## src/rtl/framebuffer_writer.sv

```systemverilog
// rtl/framebuffer_writer.sv - write port of the VGA pixel framebuffer
//
// Purpose: accepts single-pixel writes and whole-screen fills over a
// valid/ready handshake and drives one framebuffer write port. Off-screen
// single writes are dropped and counted.
//
// Ports:
//   clock, reset        rising-edge clock, asynchronous active-low reset
//   req_valid/req_ready request handshake
//   req_x, req_y        pixel coordinates (ignored for fills)
//   req_color           pixel value
//   req_fill            1 = fill the whole screen with req_color
//   busy                fill in progress
//   dropped_count       saturating count of off-screen single writes
//   mem_we/addr/data    framebuffer write port
module framebuffer_writer #(
  parameter int unsigned ColorBits = 3,
  parameter int unsigned screenX   = 320,
  parameter int unsigned screenY   = 240,
  parameter int unsigned AddrBits  = 17
) (
  input  logic                 clock,
  input  logic                 reset,
  input  logic                 req_valid,
  output logic                 req_ready,
  input  logic [8:0]           req_x,
  input  logic [7:0]           req_y,
  input  logic [ColorBits-1:0] req_color,
  input  logic                 req_fill,
  output logic                 busy,
  output logic [7:0]           dropped_count,
  output logic                 mem_we,
  output logic [AddrBits-1:0]  mem_addr,
  output logic [ColorBits-1:0] mem_data
);

  typedef enum logic {IDLE = 1'b0, FILL = 1'b1} state_t;

  localparam logic [AddrBits-1:0] LastAddr = AddrBits'(screenX * screenY - 1);
  localparam logic [AddrBits-1:0] RowPitch = AddrBits'(screenX);

  state_t                 state, state_n;
  logic                   ready_n, busy_n, we_n;
  logic [AddrBits-1:0]    addr_n;
  logic [ColorBits-1:0]   data_n;
  logic [7:0]             drop_n;
  logic                   accept, on_screen;
  logic [AddrBits-1:0]    pix_addr;

  assign accept    = req_valid && req_ready;
  assign on_screen = (32'(req_x) < screenX) && (32'(req_y) < screenY);
  assign pix_addr  = AddrBits'(req_y) * RowPitch + AddrBits'(req_x);

  // During a fill mem_addr itself is the fill counter; the fill ends once the
  // last address has been presented for one cycle.
  always_comb begin
    state_n = state;
    we_n    = 1'b0;
    addr_n  = mem_addr;
    data_n  = mem_data;
    drop_n  = dropped_count;
    case (state)
      IDLE: begin
        if (accept) begin
          if (req_fill) begin
            state_n = FILL;
            we_n    = 1'b1;
            addr_n  = '0;
            data_n  = req_color;
          end else if (on_screen) begin
            we_n   = 1'b1;
            addr_n = pix_addr;
            data_n = req_color;
          end else if (dropped_count != 8'hFF) begin
            drop_n = dropped_count + 8'd1;
          end
        end
      end
      FILL: begin
        if (mem_addr == LastAddr) begin
          state_n = IDLE;
        end else begin
          we_n   = 1'b1;
          addr_n = mem_addr + AddrBits'(1);
        end
      end
    endcase
    // Registered handshake outputs track the state being entered so that
    // ready drops the cycle after a fill is accepted and rises right after it.
    ready_n = (state_n == IDLE);
    busy_n  = (state_n == FILL);
  end

  always_ff @(posedge clock or negedge reset) begin
    if (!reset) begin
      state         <= IDLE;
      req_ready     <= 1'b0;
      busy          <= 1'b0;
      mem_we        <= 1'b0;
      mem_addr      <= '0;
      mem_data      <= '0;
      dropped_count <= '0;
    end else begin
      state         <= state_n;
      req_ready     <= ready_n;
      busy          <= busy_n;
      mem_we        <= we_n;
      mem_addr      <= addr_n;
      mem_data      <= data_n;
      dropped_count <= drop_n;
    end
  end

endmodule
```

## config.mk

```make
export PLATFORM = ihp-sg13g2
export DESIGN_NAME = framebuffer_writer
export DESIGN_NICKNAME = d
export VERILOG_FILES = /design/src/rtl/framebuffer_writer.sv
export SDC_FILE = /design/constraint.sdc
export NUM_CORES = 1
export LEC_CHECK = 0
export BUFFER_PORTS_ARGS = -buffer_cell sg13g2_buf_2
export CAP_MARGIN = 20
export CELL_PAD_IN_SITES_DETAIL_PLACEMENT = 1
export CELL_PAD_IN_SITES_GLOBAL_PLACEMENT = 2
export CORE_AREA = 20 20 135 138
export DETAILED_ROUTE_END_ITERATION = 10
export DIE_AREA = 0 0 155 158
export PLACE_DENSITY_LB_ADDON = 0.1
export RECOVER_POWER = 25
export SYNTH_ARGS = -nofsm -noshare
export SYNTH_HDL_FRONTEND = slang
export SYNTH_SLANG_ARGS = --single-unit
```

## constraint.sdc

```tcl
create_clock -name clock -period 2 [get_ports clock]
set_input_delay 0.2 -clock clock [delete_from_list [all_inputs] [get_ports clock]]
set_output_delay 0.2 -clock clock [all_outputs]
set_load 0.05 [all_outputs]
```

==> summary.md <==
| Metric | Value |
|---|---|
| Outcome | `finished, final reports clean` |
| Drt drc | `0` |
| Total power | `1.893 mW` |
| Clock share of power | `16.7%` |
| Syn. warnings | `1` |
| Switching power | `0.5802 mW` |
| Pwr dens | `370.9 mW/mm^2` |
| Syn Inst Count | `332` |
| Well-Tap Cells | `0` |
| Worst path max stage delay | `0.26 ns` |
| Yosys top cell by area | `dfrbpq_1` |
| Cell Area, Synth | `0.004518 sq mm` |
| Flop pwr share | `54.3%` |
| Chip Width | `155 um` |
| WS Path Type | `reg2reg` |
| GRT Residual Overflow | `0` |
| WHS Endpoint | `mem_addr[3]$_DFFE_PN0P_` |
| Worst Hold Path Cells | `3` |
| Logic pwr share | `29.1%` |
| RR Endpoint | `mem_addr[5]$_DFFE_PN0P_` |
| Peak Freq | `0.6117 GHz` |
| Post-Synthesis Net Count | `356` |
| Synth area leaders | `dfrbpq_1 (34%), o21ai_1 (7.0%), xnor2_1 (5.8%)` |
| Final hold violations | `0` |
| Hold_ws | `0.1597 ns` |
| Hold path startpoint | `req_x[3]` |
| Post-CTS Resized | `0` |
| Via count | `2495` |
| HP Class | `in2reg` |
| Avg Inst Size Synth | `13.61 sq um` |
| ANT nets after route | `0` |
| Initial core utilization | `34.73%` |
| Die Y | `158 um` |
| # diodes | `0` |
| DIE AREA | `0.02449 sq mm` |
| Initial antenna violation count | `0` |
| VDD IR max | `5.491 mV` |
| Total CTS buffers | `9` |
| CTS tree | `done` |
| Final setup TNS | `0 ns` |
| Max-Cap Viols | `0` |
| CP max FO | `7` |
| P&R area growth vs syn | `12.97%` |
| Sw frac | `30.65%` |
| Final core utilization | `39.23%` |
| Register clock-pin slew on the reported worst setup and hold paths | `0.04 ns` |
| I/O pin count | `55` |
| CTS sink count | `31` |
| Fill count | `991` |
| Yosys cell types | `31` |
| Period utilisation layout | `81.74%` |
| Router iterations before antenna repair | `4` |
| Origin of the critical flop-to-flop path | `mem_addr[11]$_DFFE_PN0P_` |
| Global-route wire length before repair | `17.46 mm` |
| Post-DP HPWL | `8.931 mm` |
| Synth Flop Type | `dfrbpq_1` |
| Area of the core | `0.01301 sq mm` |
| Routability cong. | `0.4912` |
| FF+latch area | `0.001519 sq mm` |
| Final setup vio count | `0` |
| Via density | `6.222` |
| Min Tclk post-route | `1.635 ns` |
| Crit. End Element | `register` |
| Internal | `1.312 mW` |
| Worst R2R Setup Slack | `0.37 ns` |
| Measured slew at the worst slew-check pin | `0.2498 ns` |
| WL final | `10.93 mm` |
| Clock Latency Late Sink | `0.22 ns` |
| Finished Layout Cells | `401` |
| Clk_skew | `0.006448 ns` |
| Vias in the first global route | `2660` |
| CTS max path bufs | `2` |
| FF-to-FF path depth | `8` |
| Slowest-stage cell, CP | `dfrbpq_1` |
| DRT iter0 DRCs | `79` |
| Max-slew headroom | `90.04%` |
| Hold buffers post-CTS | `0` |
| Synthesized flop and latch total | `31` |
| Layout cell share with drive strength beyond 1 | `16.21%` |
| RSZ-0062 raised after global routing | `false` |
| Top-count cell post-synth | `o21ai_1` |
| Leakage power | `474.0 nW` |
| PortBufs | `54` |
| Nets | `426` |
| GRT Total Usage | `6.247%` |
| Area share of the largest cell type after synthesis | `33.62%` |
| Crit path launch type | `register` |
| Footprint of the multi-input gates | `0.002660 sq mm` |
| Max-fanout violation count | `0` |
| Cell Rows | `30` |
| Worst Path Arrival | `1.72 ns` |
| Htree depth | `3` |
| Avg WL per Cell | `27.25 um` |
| Post-synthesis sequential area ratio | `33.62%` |
| Placed cell count | `391` |
| Largest net degree at the start of global routing | `9` |
| Worst-path cell chain | `nor2b_1 > nand4_1 > a22oi_1 > and2_1 > inv_2 > buf_1 > a21o_1 > a221oi_1` |
| Top cells by count, synth | `o21ai_1 (35), dfrbpq_1 (31), nand2_1 (26)` |
| CTS root buf | `buf_4` |
| Req. time, crit path | `2.08 ns` |
| Fin. max-slew vios | `0` |
| Post CTS Setup Buffer Count | `0` |
==> worst max-delay path, delay by kind of cell, from the launching register on <==
family                 cells  cell delay, ns
buffers and inverters      2            0.23
DFF                        1            0.26
and+or+nand+nor            3            0.56
AOI/OAI and AO/OA          3            0.44
==> kinds of logic after synthesis <==
family,count (synthesis),share of synthesized area [%]
AO/OA/AOI/OAI,84,19.11
XOR/XNOR,26,8.354
buffers and inverters,41,7.511
flip-flops,31,33.62
multiplexers,6,2.450
AND/OR/NAND/NOR,144,28.96
==> area by class of cell <==
type,instances,area share [%]
multi-input combinational,260,52.12
sequential,31,29.75
timing repair buffer,81,13.40
clock buffer,9,2.560
inverter,19,2.062
clock inverter,1,0.1066
==> per-layer routing <==
| metal | routed length (um) | track usage [%] |
|---|---|---|
| Metal2 | 6058 | 16.67 |
| Metal3 | 4807 | 9.317 |
| Metal4 | 63 | 0 |
| Metal5 | 0 | 0 |
==> per-stage QoR <==
step	setup slack [ns]	instance area, sq um
floorplan	0.4223	4518
global placement	0.3868	4970
detailed placement	0.3743	4970
CTS	0.3546	5106
global route	0.2027	5104
finish	0.3652	5104
==> power by group through the flow <==
stage | Combinational, mW | Sequential (mW) | Clock, mW
2_1_floorplan | 0.256 | 1.16 | 0
3_3_place_gp | 0.553 | 1.04 | 0
3_5_place_dp | 0.556 | 1.04 | 0
4_1_cts | 0.558 | 1.03 | 0.323
5_1_grt | 0.605 | 1.04 | 0.345
6_report | 0.550 | 1.03 | 0.316
==> sequential cells by signal, indices dropped and copies added, names as in the netlist <==
| signal | count |
|---|---|
| mem_addr | 17 |
| req_ready | 1 |
| state | 1 |
| dropped_count | 8 |
| mem_we | 1 |
| mem_data | 3 |
==> placed cells by master, fill, tap and decap left out, types with 15 or more instances in the layout <==
master and n:
a22oi_1 15, xnor2_1 18, and2_1 16, buf_2 53, nand3_1 15, a21oi_1 18, dfrbpq_1 31, nand2_1 26
inv_1 19, o21ai_1 35, nor2_1 24, buf_1 28
==> how the worst max path moves through the flow <==
| stage | depth (start not counted) | end | startpoint |
|---|---|---|---|
| after floorplan | 8 | mem_addr[16]$_DFFE_PN0P_ | mem_addr[2]$_DFFE_PN0P_ |
| after global placement | 9 | mem_addr[15]$_DFFE_PN0P_ | req_y[4] |
| after detailed placement | 8 | mem_addr[5]$_DFFE_PN0P_ | mem_addr[4]$_DFFE_PN0P_ |
| after CTS | 8 | mem_addr[5]$_DFFE_PN0P_ | mem_addr[11]$_DFFE_PN0P_ |
| after global routing | 9 | mem_addr[2]$_DFFE_PN0P_ | mem_addr[4]$_DFFE_PN0P_ |
| final | 8 | mem_addr[5]$_DFFE_PN0P_ | mem_addr[11]$_DFFE_PN0P_ |
Note: power is estimated with default switching activity, not from simulation.
